<file path="src/rtl/dpram_banked_arb_if.sv">
// Request/response bundle for one port of the banked dual-port RAM.
// The requester drives valid/we/addr/wdata and holds them stable while stalled;
// the RAM answers with a combinational ready and a registered read-data pulse.
interface dpram_banked_arb_if #(
    parameter int DATA_WIDTH = 8,
    parameter int ADDR_WIDTH = 6
);
    logic                  valid;
    logic                  ready;
    logic                  we;
    logic [ADDR_WIDTH-1:0] addr;
    logic [DATA_WIDTH-1:0] wdata;
    logic                  rvalid;
    logic [DATA_WIDTH-1:0] rdata;

    modport master (
        output valid, we, addr, wdata,
        input  ready, rvalid, rdata
    );

    modport slave (
        input  valid, we, addr, wdata,
        output ready, rvalid, rdata
    );
endinterface

</file>
<file path="src/rtl/dpram_banked_arb.sv">
// Banked dual-port RAM: two request ports share NUM_BANKS single-port banks.
// When both ports hit the same bank in one cycle, one of them is stalled (never
// dropped) and the cycle is counted in a saturating conflict counter. Fairness is
// either fixed (port A always wins) or round-robin via a token handed to the loser.
// Reads are two-stage: the bank is read at the accept edge into a staging register,
// which is presented with rvalid after the following edge.
module dpram_banked_arb #(
    parameter int DATA_WIDTH = 8,
    parameter int ADDR_WIDTH = 6,
    parameter int NUM_BANKS  = 4,
    parameter int INTERLEAVE = 0,
    parameter int ARB_MODE   = 1,
    parameter int CNT_WIDTH  = 16
) (
    input  logic                 clk,
    input  logic                 rst,
    dpram_banked_arb_if.slave    portA,
    dpram_banked_arb_if.slave    portB,
    output logic [CNT_WIDTH-1:0] conflict_cnt_o
);
    localparam int BANK_BITS = $clog2(NUM_BANKS);
    localparam int ROW_BITS  = ADDR_WIDTH - BANK_BITS;
    localparam int ROWS      = 1 << ROW_BITS;

    typedef enum logic {
        TOKEN_A = 1'b0,
        TOKEN_B = 1'b1
    } token_e;

    // Bank select: high address bits for block mapping, low bits for interleave.
    function automatic logic [BANK_BITS-1:0] bankOf(input logic [ADDR_WIDTH-1:0] addr);
        if (INTERLEAVE != 0) begin
            return addr[BANK_BITS-1:0];
        end
        return addr[ADDR_WIDTH-1 -: BANK_BITS];
    endfunction

    // Row within the bank: the remaining address bits, original order kept.
    function automatic logic [ROW_BITS-1:0] rowOf(input logic [ADDR_WIDTH-1:0] addr);
        if (INTERLEAVE != 0) begin
            return addr[ADDR_WIDTH-1:BANK_BITS];
        end
        return addr[ROW_BITS-1:0];
    endfunction

    logic [DATA_WIDTH-1:0] mem [NUM_BANKS][ROWS];

    logic [BANK_BITS-1:0]  bankA;
    logic [BANK_BITS-1:0]  bankB;
    logic [ROW_BITS-1:0]   rowA;
    logic [ROW_BITS-1:0]   rowB;
    logic                  conflict;
    logic                  winB;
    logic                  readyA;
    logic                  readyB;
    logic                  acceptA;
    logic                  acceptB;

    token_e                token_q;
    token_e                token_d;
    logic [CNT_WIDTH-1:0]  conflictCnt_q;
    logic [CNT_WIDTH-1:0]  conflictCnt_d;
    logic                  rdPendA_q;
    logic                  rdPendA_d;
    logic                  rdPendB_q;
    logic                  rdPendB_d;
    logic                  rvalidA_q;
    logic                  rvalidB_q;
    logic [DATA_WIDTH-1:0] rdataA_q;
    logic [DATA_WIDTH-1:0] rdataB_q;
    logic [DATA_WIDTH-1:0] stageA_q;
    logic [DATA_WIDTH-1:0] stageB_q;

    assign bankA = bankOf(portA.addr);
    assign bankB = bankOf(portB.addr);
    assign rowA  = rowOf(portA.addr);
    assign rowB  = rowOf(portB.addr);

    // Conflict detection and arbitration; ready is forced low throughout reset.
    always_comb begin
        conflict = portA.valid && portB.valid && (bankA == bankB);
        winB     = 1'b0;
        if (conflict && (ARB_MODE != 0)) begin
            winB = (token_q == TOKEN_B);
        end
        readyA  = !rst && (!conflict || !winB);
        readyB  = !rst && (!conflict || winB);
        acceptA = portA.valid && readyA;
        acceptB = portB.valid && readyB;
    end

    // Next-state for the token, the saturating counter and the read pipeline.
    always_comb begin
        token_d       = token_q;
        conflictCnt_d = conflictCnt_q;
        if (conflict) begin
            token_d = winB ? TOKEN_A : TOKEN_B;
            if (conflictCnt_q != {CNT_WIDTH{1'b1}}) begin
                conflictCnt_d = conflictCnt_q + {{(CNT_WIDTH-1){1'b0}}, 1'b1};
            end
        end
        rdPendA_d = acceptA && !portA.we;
        rdPendB_d = acceptB && !portB.we;
    end

    // Control state; reset also discards any read still in flight.
    always_ff @(posedge clk or posedge rst) begin
        if (rst) begin
            token_q       <= TOKEN_A;
            conflictCnt_q <= '0;
            rdPendA_q     <= 1'b0;
            rdPendB_q     <= 1'b0;
            rvalidA_q     <= 1'b0;
            rvalidB_q     <= 1'b0;
            rdataA_q      <= '0;
            rdataB_q      <= '0;
        end else begin
            token_q       <= token_d;
            conflictCnt_q <= conflictCnt_d;
            rdPendA_q     <= rdPendA_d;
            rdPendB_q     <= rdPendB_d;
            rvalidA_q     <= rdPendA_q;
            rvalidB_q     <= rdPendB_q;
            if (rdPendA_q) begin
                rdataA_q <= stageA_q;
            end
            if (rdPendB_q) begin
                rdataB_q <= stageB_q;
            end
        end
    end

    // Bank storage: each bank sees at most one access per edge, so the two ports never collide.
    always_ff @(posedge clk) begin
        if (acceptA) begin
            if (portA.we) begin
                mem[bankA][rowA] <= portA.wdata;
            end else begin
                stageA_q <= mem[bankA][rowA];
            end
        end
        if (acceptB) begin
            if (portB.we) begin
                mem[bankB][rowB] <= portB.wdata;
            end else begin
                stageB_q <= mem[bankB][rowB];
            end
        end
    end

    assign portA.ready    = readyA;
    assign portB.ready    = readyB;
    assign portA.rvalid   = rvalidA_q;
    assign portB.rvalid   = rvalidB_q;
    assign portA.rdata    = rdataA_q;
    assign portB.rdata    = rdataB_q;
    assign conflict_cnt_o = conflictCnt_q;
endmodule

</file>
<file path="src/flat_wrapper.sv">
// flat-port wrapper written by rule: the top's interface ports become plain ports
module dpram_banked_arb_flat 
#(
    parameter int DATA_WIDTH = 8,
    parameter int ADDR_WIDTH = 6,
    parameter int NUM_BANKS  = 4,
    parameter int INTERLEAVE = 0,
    parameter int ARB_MODE   = 1,
    parameter int CNT_WIDTH  = 16
)
  (clk, rst, conflict_cnt_o, portA_valid, portA_we, portA_addr, portA_wdata, portA_ready, portA_rvalid, portA_rdata, portB_valid, portB_we, portB_addr, portB_wdata, portB_ready, portB_rvalid, portB_rdata);
  dpram_banked_arb_if #(.DATA_WIDTH(DATA_WIDTH), .ADDR_WIDTH(ADDR_WIDTH)) portA_i ();
  dpram_banked_arb_if #(.DATA_WIDTH(DATA_WIDTH), .ADDR_WIDTH(ADDR_WIDTH)) portB_i ();
  input  logic clk;
  input  logic rst;
  output logic [CNT_WIDTH-1:0] conflict_cnt_o;
  input wire logic [$bits(portA_i.valid)-1:0] portA_valid;
  input wire logic [$bits(portA_i.we)-1:0] portA_we;
  input wire logic [$bits(portA_i.addr)-1:0] portA_addr;
  input wire logic [$bits(portA_i.wdata)-1:0] portA_wdata;
  output wire logic [$bits(portA_i.ready)-1:0] portA_ready;
  output wire logic [$bits(portA_i.rvalid)-1:0] portA_rvalid;
  output wire logic [$bits(portA_i.rdata)-1:0] portA_rdata;
  input wire logic [$bits(portB_i.valid)-1:0] portB_valid;
  input wire logic [$bits(portB_i.we)-1:0] portB_we;
  input wire logic [$bits(portB_i.addr)-1:0] portB_addr;
  input wire logic [$bits(portB_i.wdata)-1:0] portB_wdata;
  output wire logic [$bits(portB_i.ready)-1:0] portB_ready;
  output wire logic [$bits(portB_i.rvalid)-1:0] portB_rvalid;
  output wire logic [$bits(portB_i.rdata)-1:0] portB_rdata;
  assign portA_i.valid = portA_valid;
  assign portA_i.we = portA_we;
  assign portA_i.addr = portA_addr;
  assign portA_i.wdata = portA_wdata;
  assign portA_ready = portA_i.ready;
  assign portA_rvalid = portA_i.rvalid;
  assign portA_rdata = portA_i.rdata;
  assign portB_i.valid = portB_valid;
  assign portB_i.we = portB_we;
  assign portB_i.addr = portB_addr;
  assign portB_i.wdata = portB_wdata;
  assign portB_ready = portB_i.ready;
  assign portB_rvalid = portB_i.rvalid;
  assign portB_rdata = portB_i.rdata;
  dpram_banked_arb #(.DATA_WIDTH(DATA_WIDTH), .ADDR_WIDTH(ADDR_WIDTH), .NUM_BANKS(NUM_BANKS), .INTERLEAVE(INTERLEAVE), .ARB_MODE(ARB_MODE), .CNT_WIDTH(CNT_WIDTH)) u_core (.clk(clk), .rst(rst), .portA(portA_i), .portB(portB_i), .conflict_cnt_o(conflict_cnt_o));
endmodule
</file>
<file path="config.mk">
export PLATFORM = ihp-sg13g2
export DESIGN_NAME = dpram_banked_arb_flat
export DESIGN_NICKNAME = d
export VERILOG_FILES = /design/src/rtl/dpram_banked_arb_if.sv /design/src/rtl/dpram_banked_arb.sv /design/src/flat_wrapper.sv
export SDC_FILE = /design/constraint.sdc
export NUM_CORES = 1
export LEC_CHECK = 0
export BUFFER_PORTS_ARGS = -buffer_cell sg13g2_buf_1
export CAP_MARGIN = 30
export CELL_PAD_IN_SITES_DETAIL_PLACEMENT = 1
export CELL_PAD_IN_SITES_GLOBAL_PLACEMENT = 1
export CORE_ASPECT_RATIO = 1.2
export CORE_MARGIN = 20
export CORE_UTILIZATION = 48
export DETAILED_ROUTE_END_ITERATION = 6
export GPL_TIMING_DRIVEN = 0
export PLACE_DENSITY = 0.82
export SLEW_MARGIN = 20
export SYNTH_ARGS = -nofsm -noshare
export SYNTH_HDL_FRONTEND = slang
export SYNTH_SLANG_ARGS = --single-unit
</file>
<file path="constraint.sdc">
create_clock -name clk -period 2.45 [get_ports clk]
set_input_delay 0.245 -clock clk [delete_from_list [all_inputs] [get_ports clk]]
set_output_delay 0.245 -clock clk [all_outputs]
set_load 0.02 [all_outputs]
</file>
### Word-level counts from Yosys, hierarchy flattened

Memory sizes are Yosys's and may differ from the RTL's.
Cells that the tools add are included.
Widths: inputs -> output; s select.

| storage, ports and cells | value |
|---|---|
| memories | 1 |
| logic and storage cells | 60 |
| bits of input ports | 34 |
| register bits | 53 |
| RAM bits | 512 |

Memories:

| memory | words | width | rd ports | clocked after memory_dff | wr ports | RTL line | RTL |
|---|---|---|---|---|---|---|---|
| u_core.mem | 4 | 128 | 2 | 0 | 2 | dpram_banked_arb.sv:46 | `logic [DATA_WIDTH-1:0] mem [NUM_BANKS][ROWS];` |

| cells by class | value |
|---|---|
| $add $sub $neg | 1 |
| bitwise gates (word level) | 4 |
| magnitude comparators | 4 |
| muxes and demuxes | 18 |
| equal/unequal tests | 2 |
| reduce and logical (&&, ||, !) cells | 20 |

Operators by type and width:

| kind | number |
|---|---|
| $mux 128 | 2 |
| $bmux 8 s4 | 2 |
| $demux 8 s4 | 2 |
| $mux 8 | 6 |
| $add 16x1->16 const B | 1 |
| $ne 16x16->1 const B | 1 |
| $ge 5x5->1 const B | 2 |
| $logic_and 1x1->1 | 10 |
| $lt 5x1->1 const B | 2 |
| $not 4->5 | 2 |
| $mux 1 | 6 |
| $reduce_and 2->1 | 3 |
| $logic_not 1->1 | 5 |
| $eq 2x2->1 | 1 |
| $logic_or 1x1->1 | 2 |
| $not 1->1 | 2 |

### Longest topological paths before layout

Gate-level depths: netlist (run 1).

| logic depth | value |
|---|---|
| word-level depth | 9 |
| mapped depth | 12 |
| gate-level depth less buffers | 7 |

### Worst setup path before layout (run 1)

No wires, ideal clock.

| timing | value |
|---|---|
| path type | input to register |
| from | in portA_addr[4] |
| to | reg u_core.stageA_q[4] |
| data required time | 2,322 ps |
| cell stages on the path | 8 |
| setup slack | 845 ps |
| arrival | 1,477 ps |
| buffers on the path | 4 |
| cell sequence | buf_4 > buf_8 > buf_2 > buf_2 > mux4_1 > a221oi_1 > and4_1 > a22oi_1 |

| on the way | value |
|---|---|
| word-level cells in the longest chain between the ends | 8 |
| elaborated cells on any way between the ends | 13 |
| classes of those cells | 1 x eq/ne; 4 x mux; 7 x reduce/logical; 1 x memory |

Ends and longest elaborated chain:

| element | RTL line | RTL |
|---|---|---|
| from (decl) | flat_wrapper.sv:19 | `input wire logic [$bits(portA_i.addr)-1:0] portA_addr;` |
| parallel branches: the longest is 8 deep, another holds $mem_v2 4x128 | n/a |  |
| to (signal assigned) | dpram_banked_arb.sv:139 | `stageA_q <= mem[bankA][rowA];` |
| to (decl) | dpram_banked_arb.sv:71 | `logic [DATA_WIDTH-1:0] stageA_q;` |

Several ways; the timed one is not identified. The select of a mux whose other input is x is not followed.
A chain may end at the register's enable or synchronous reset.

==> run summary, run 1 <==
Tmin final = 2660 ps
DIE AREA = 172,000 sq um
Crit-path slowest cell = nand2_1
P per Cell Area = 354 nW/um^2
RSZ-0062 raised after global routing = no
Largest net degree at the start of global routing = 17
Root Buffer = buf_16
Critical register-to-register path startpoint = u_core.token_q$_DFFE_PP0P_
Critical-path cell list = buf_4, buf_1, nor2_1, buf_4, buf_1, nand2_1, nor4_2, buf_2, buf_1, a21oi_1, buf_2, nor2b_1, a221oi_1
Gate Count Post-Synth = 3,707
Initial drt markers = 7,427
Overall power = 27,900 uW
Max-cap violations = 0
Total negative slack = -3730 ps
Remaining DRCs = 0
Distinct cells, synth = 39
Crit path buffers/inverters = 7
Slew Limit Fails = 0
CTS max path bufs = 3
Worst slew pin tran = 792 ps
Worst R2R End = u_core.mem[3][110]$_DFFE_PP_
Dpl cells = 4,613
CP Launch Point = portB_addr[3]
# hold bufs at CTS = 0
Routing usage on Metal2 = 0.478
Port buffer count = 40
Critical path type = primary input to flip-flop
Outcome = complete, but fails checks
DP Area = 74,100 sq um
FF+latch count, synth = 565
Delay-heaviest family, CP = simple AND/OR/NAND/NOR gates
Final Net Count = 4,737
Ports = 70
Worst setup SP type = primary input
Global-route usage over all layers = 0.247
Hold Vio Cnt, Final = 0
Slew HR = 0.684
Fin area = 78,800 sq um
Worst vdd ir = 11,400 uV
Vias/cell = 8.70
TritonCTS clock tree = done
Final std cells w/o fill = 4,714
Critical Path Sink Type = flip-flop
First-pass GRT wire length = 429 mm
Sequential area share after synthesis = 0.410
GR Util Metal3 = 0.362
Leakage Power = 3.79 uW
Fin util = 0.570
Yosys synthesis warning count = 1
Fin crit share = 1.09
WP data required = 2650 ps
Reg2reg setup slack = 30 ps
Violated checks = fanout limit, setup timing
Antenna violations before repair = 1
Final setup violating endpoints = 51
Post-Route WL = 339 mm
Fill cells = 8,850
Cell depth of the worst flop-to-flop path = 14
Mean post-synth cell area = 18.2 sq um
Crit path top cell by count = buf_1
Share of layout cells above drive strength 1 = 0.122
Number of global-route vias before repair = 36,600
# Taps = 0
Worst-path fanout max = 8
Routing usage on Metal4 = 0.151
Hold Path End = u_core.mem[1][96]$_DFFE_PP_
Fin Clk Skew = 15.1 ps
Max-fanout violation count = 2
Final Wtd Congestion = 0.749
DR pass1 iterations = 7
Die outline height = 451 microns
Busiest grt layer = Metal2
Reg clk slew, reported paths = 20 ps
Row Count = 107
H-tree Lvls = 4
Clock Latency Late Sink = 360 ps
Die X = 382 microns
Synthesis-to-finish area growth = 16.8%
CTS Sinks = 565
DR WL/cell = 71.9 microns
Worst Path Arrival = 2860 ps
Worst setup margin = -211 ps
Hold_sp = portB_wdata[0]
Hpwl dp = 268 mm
Core Region = 138,000 sq um
# Post-CTS Setup Buffers = 0
Post-synthesis instance area = 67,500 sq um
Slowest cell delay on critical path = 610 ps
Fmax = 376 MHz
Worst Hold Class = primary input to flip-flop
Remaining Overflow, GRT = 0
Via count = 41,000
Initial core utilization = 0.488
Post-DRT Antenna Nets = 0
CTS Buf Count = 88
Hold path depth = 3
[where the power goes]
| part | switching, uW | internal [uW] |
|---|---|---|
| clock | 3230 | 5780 |
| combinational | 2580 | 1550 |
| sequential | 794 | 13900 |
| total | 6600 | 21300 |
[flip-flops by register name (all words and copies together) (netlist names)]
name / count
u_core.portB.rvalid: 1
u_core.token_q: 1
u_core.stageA_q: 8
u_core.rdPendA_q: 1
u_core.portB.rdata: 8
u_core.stageB_q: 8
u_core.mem: 512
u_core.portA.rdata: 8
u_core.portA.rvalid: 1
u_core.rdPendB_q: 1
u_core.conflict_cnt_o: 16
[placed cells by master, fill, tap and decap left out, types with 130 or more instances in the layout]
cell type and count:
tiehi 528, a21oi_1 170, nor2b_1 151, buf_1 478, mux2_1 322, dfrbpq_1 565, mux4_1 212, nand3_1 166
a22oi_1 356, a221oi_1 130, buf_2 206, nand2_1 321, nor2_1 248
[kinds of logic (layout without fill, tap and decap cells)]
kind of cell,count (synthesis),in the layout,share of synthesized area
AO/OA/AOI/OAI,784,784,0.125
other,1,531,0.000108
XOR/XNOR,17,17,0.00366
AND/OR/NAND/NOR,1181,1181,0.149
multiplexers,534,534,0.206
buffers and inverters,625,1102,0.106
flip-flops,565,565,0.410
[worst register-to-register path, stage by stage, from the launching register on]
cell and delay (ps):
dfrbpq_1 200, inv_1 70, nor4_2 70, buf_8 90, buf_2 130, nor3_2 130, buf_8 140, buf_8 100
buf_4 200, buf_8 150, buf_2 250, buf_8 180, buf_2 290, a21oi_1 170, a22oi_1 100
[synth_stat cells (all sizes together)]
| cell | number | area, sq um |
|---|---|---|
| dfrbpq | 565 | 27700 |
| buf | 517 | 6560 |
| a22oi | 356 | 3860 |
| nand2 | 327 | 2400 |
| mux2 | 322 | 5840 |
| nor2 | 283 | 2180 |
| mux4 | 212 | 8080 |
| a21oi | 170 | 1540 |
| nand3 | 166 | 1510 |
| nor2b | 152 | 1380 |
| a221oi | 130 | 1890 |
| o21ai | 127 | 1150 |
| inv | 108 | 593 |
| nor3 | 94 | 875 |
| and2 | 37 | 336 |
| nand2b | 31 | 287 |
| nor4 | 31 | 392 |
| or2 | 25 | 227 |
| nand3b | 10 | 127 |
| xnor2 | 10 | 145 |
| nand4 | 8 | 87.1 |
| or4 | 8 | 116 |
| xor2 | 7 | 102 |
| and4 | 4 | 58.1 |
| or3 | 3 | 38.1 |
| and3 | 2 | 25.4 |
| a21o | 1 | 12.7 |
| tiehi | 1 | 7.26 |
[how the worst max path moves through the flow]
| stage | to | slack (ps) | cells after the start |
|---|---|---|---|
| floorplan | u_core.stageA_q[4]$_DFFE_PP_ | 840 | 8 |
| global placement | u_core.stageA_q[4]$_DFFE_PP_ | -230 | 10 |
| detailed placement | u_core.stageA_q[0]$_DFFE_PP_ | -1720 | 14 |
| CTS | u_core.stageB_q[1]$_DFFE_PP_ | 3 | 11 |
| global route | u_core.stageA_q[6]$_DFFE_PP_ | 4 | 14 |
| finish | u_core.mem[1][127]$_DFFE_PP_ | -210 | 13 |
[metal layers]
metal	routed length (microns)	vias up	share of wire
Metal5	16500	-	0.049
Metal4	78100	1241	0.23
Metal3	132000	4962	0.39
Metal2	112000	19200	0.33
Metal1	-	15600	-
[metrics by stage]
step / hold slack (ps) / setup slack (ps)
global placement: 193 / -233
CTS: 61.4 / 3.15
detailed placement: 195 / -1720
floorplan: 191 / 845
finish: 151 / -211
global route: 74.1 / 4.34
[timing repair]
item | CTS | global route
setup endpoints to repair | 224 | 46
gates resized for setup | 78 | 22
pin swaps | 3 | 5
[cell type report]
cell class                      count  area [sq um]  share of cell area
Buffer                            517          6560              0.0832
Inverter                          108           593             0.00753
Timing Repair Buffer              379          3010              0.0382
Clock buffer                       98          4420              0.0561
Antenna cell                        3          16.3            0.000207
Multi-Input combinational cell   2516         32700               0.415
Sequential cell                   565         27700               0.351
Tie cell                          528          3830              0.0486
Note: power is estimated with default switching activity, not from simulation.
==> run 2, diff against run 1 <==
--- a/config.mk
+++ b/config.mk
@@ -5,16 +5,17 @@
 export SDC_FILE = /design/constraint.sdc
 export NUM_CORES = 1
 export LEC_CHECK = 0
+export ABC_CLOCK_PERIOD_IN_PS = 2450
 export BUFFER_PORTS_ARGS = -buffer_cell sg13g2_buf_1
 export CAP_MARGIN = 30
 export CELL_PAD_IN_SITES_DETAIL_PLACEMENT = 1
 export CELL_PAD_IN_SITES_GLOBAL_PLACEMENT = 1
 export CORE_ASPECT_RATIO = 1.2
 export CORE_MARGIN = 20
-export CORE_UTILIZATION = 48
+export CORE_UTILIZATION = 57
 export DETAILED_ROUTE_END_ITERATION = 6
 export GPL_TIMING_DRIVEN = 0
-export PLACE_DENSITY = 0.82
+export PLACE_DENSITY = 0.95
 export SLEW_MARGIN = 20
 export SYNTH_ARGS = -nofsm -noshare
 export SYNTH_HDL_FRONTEND = slang
==> run 2 against run 1 <==
  * The flow finishes with violations (DRC, fanout limit, setup timing)
  * Via count increased by 26%
  * Critical path depth decreased by 2
  * Die area decreased by 14%
  * Non-clock buffer count increased by 1
  * Design area increased by 0.16%
  * First-iteration DRC count increased by 74%
  * Critical endpoint is now u_core.stageB_q[1]$_DFFE_PP_
  * Largest cell class unchanged
==> run summary, run 2 (synthesized netlist as in run 1, its figures left out) <==
Outcome = complete, but fails checks
Violated checks = DRC, fanout limit, setup timing
Clock Power Share = 0.321 (-0.002)
Crit-path slowest cell = nor4_1
P per Cell Area = 370 nW/um^2 (+4.5%)
Most common cell after layout, fill and taps aside = dfrbpq_1
# diodes = 0 (-3)
Combinational group share of total power = 0.162 (+0.014)
CTS Buf Count = 88 (unchanged)
Critical-path cell list = buf_2, buf_4, buf_1, buf_2, buf_1, buf_2, buf_1, nor2_1, nor4_1, nor4_1, a221oi_1
Final Wtd Congestion = 0.840 (+12%)
Antenna violations before repair = 1 (unchanged)
Die X = 354 microns (-7.4%)
Die outline height = 417 microns (-7.5%)
Hpwl dp = 263 mm (-1.8%)
Sequential Power Share = 0.517 (-0.012)
WP data required = 2700 ps (+50 ps)
Largest net degree at the start of global routing = 17 (unchanged)
Share of layout cells above drive strength 1 = 0.124 (+0.00188)
Root Buffer = buf_16
Core Region = 117,000 sq um (-15%)
Initial core utilization = 0.575 (+0.0863)
DIE AREA = 148,000 sq um (-14%)
Critical Path Sink Type = flip-flop
TritonCTS clock tree = done
Synthesis-to-finish area growth = 16.9%
Post-Route WL = 416 mm (+23%)
Largest Register = u_core.mem
Post-DRT Antenna Nets = 0 (unchanged)
Clock Latency Late Sink = 440 ps (+80 ps)
Tmin final = 2980 ps (+320 ps)
Vias/cell = 11.0 (+26%)
Global-route usage over all layers = 0.335 (+0.0873)
CTS Sinks = 565 (unchanged)
H-tree Lvls = 4 (unchanged)
CTS max path bufs = 3 (unchanged)
Fin area = 78,900 sq um (+0.16%)
DR pass1 iterations = 7 (unchanged)
Remaining DRCs = 716 (+716)
Fmax = 336 MHz (-11%)
# Taps = 0 (unchanged)
Slew Limit Fails = 0 (unchanged)
Initial drt markers = 12,900 (+74%)
Worst slew pin tran = 880 ps (+88.7 ps)
Slew HR = 0.649 (-0.0354)
Remaining Overflow, GRT = 0 (unchanged)
Worst slack, placed = -1560 ps (+160 ps)
Crit path buffers/inverters = 7 (unchanged)
Via count = 51,700 (+26%)
Max-cap violations = 0 (unchanged)
Worst setup SP type = primary input
Max reg flops = 512 (unchanged)
Worst setup margin = -530 ps (-320 ps)
Fin crit share = 1.22 (+0.131)
Worst-path fanout max = 8 (unchanged)
Fin Clk Skew = 82.9 ps (+67.8 ps)
Hold Vio Cnt, Final = 0 (unchanged)
Sw Share = 0.271 (+0.0339)
WHS = 166 ps (+15.3 ps)
Critical path type = primary input to flip-flop
Final Net Count = 4,738 (+0.021%)
First-pass GRT wire length = 501 mm (+17%)
Worst Hold Class = primary input to flip-flop
Final setup violating endpoints = 178 (+250%)
Worst vdd ir = 8710 uV (-23%)
Row Count = 99 (-7.5%)
DR WL/cell = 88.4 microns (+23%)
Number of global-route vias before repair = 42,200 (+15%)
Leakage Power = 2.44 uW (-36%)
Reg clk slew, reported paths = 30 ps (about the same)
Worst Path Arrival = 3230 ps (+370 ps)
# hold bufs at CTS = 0 (unchanged)
Most frequent cells in the layout = dfrbpq_1, tiehi, buf_1
Port buffer count = 40 (unchanged)
Power Internal = 21,300 uW (about the same)
Slowest cell delay on critical path = 480 ps (-130 ps)
Ports = 70 (unchanged)
DP Area = 74,100 sq um (unchanged)
Psw = 7900 uW (+20%)
Max-fanout violation count = 1 (-1)
Delay-heaviest family, CP = buffers and inverters
-- run 2: power groups by stage --
stage	Clock [uW]	Sequential (uW)	Combinational, uW
final	9370	15100	4740
after floorplan	0	14500	2160
after detailed placement	0	14800	3760
after CTS	8840	14800	3940
after global placement	0	14700	3410
after global routing	9320	15000	4430
-- run 2: through the flow --
step | power [uW] | TNS [ps] | utilization | instances
floorplan | 16600 | 0 | - | 4234
global placement | 18100 | -148 | 0.610 | 4274
detailed placement | 18600 | -120380 | 0.631 | 4613
CTS | 27600 | 0 | 0.671 | 4712
global route | 28800 | -1130 | 0.672 | 4712
finish | 29200 | -19690 | 0.672 | 4712
-- run 2: per-layer routing --
| layer | track usage | routed length (microns) | vias up | share of wire |
|---|---|---|---|---|
| Metal3 | 0.416 | 129000 | 8448 | 0.31 |
| Metal1 | - | - | 15700 | - |
| Metal4 | 0.299 | 120000 | 4456 | 0.29 |
| Metal2 | 0.606 | 125000 | 23200 | 0.30 |
| Metal5 | 0.0653 | 42800 | - | 0.10 |
-- run 2: final cells by class --
class	instances	area [sq um]
fill	7005	38500
multi-input combinational	2516	32700
sequential	565	27700
buffer	517	6580
clock buffer	98	4420
tie	528	3830
timing repair buffer	380	3130
inverter	108	593
-- run 2: tightest hold or removal path: stages --
cell	delay, ps
buf_1	100
a22oi_1	100
o21ai_1	80
-- run 2: final timing paths --
| path | start | to | slack [ps] | cells after the start |
|---|---|---|---|---|
| max | portB_addr[1] | u_core.stageB_q[1]$_DFFE_PP_ | -530 | 11 |
| min | portB_wdata[6] | u_core.mem[2][86]$_DFFE_PP_ | 170 | 3 |
| max reg2reg | u_core.token_q$_DFFE_PP0P_ | u_core.mem[3][118]$_DFFE_PP_ | -240 | 12 |
| min reg2reg | u_core.rdPendA_q$_DFF_PP0_ | u_core.portA.rvalid$_DFF_PP0_ | 220 | 0 |
| max in group asynchronous | rst | u_core.conflict_cnt_o[13]$_DFFE_PP0P_ | 1680 | 4 |
| min in group asynchronous | rst | u_core.conflict_cnt_o[3]$_DFFE_PP0P_ | 340 | 3 |
-- run 2: repair_timing --
| item | 4_1_cts | 5_1_grt |
|---|---|---|
| gates resized for setup | 89 | 39 |
| hold endpoints to repair | 0 | 0 |
| setup buffers | 1 | 0 |
| setup endpoints to repair | 180 | 148 |
| pin swaps | 4 | 7 |
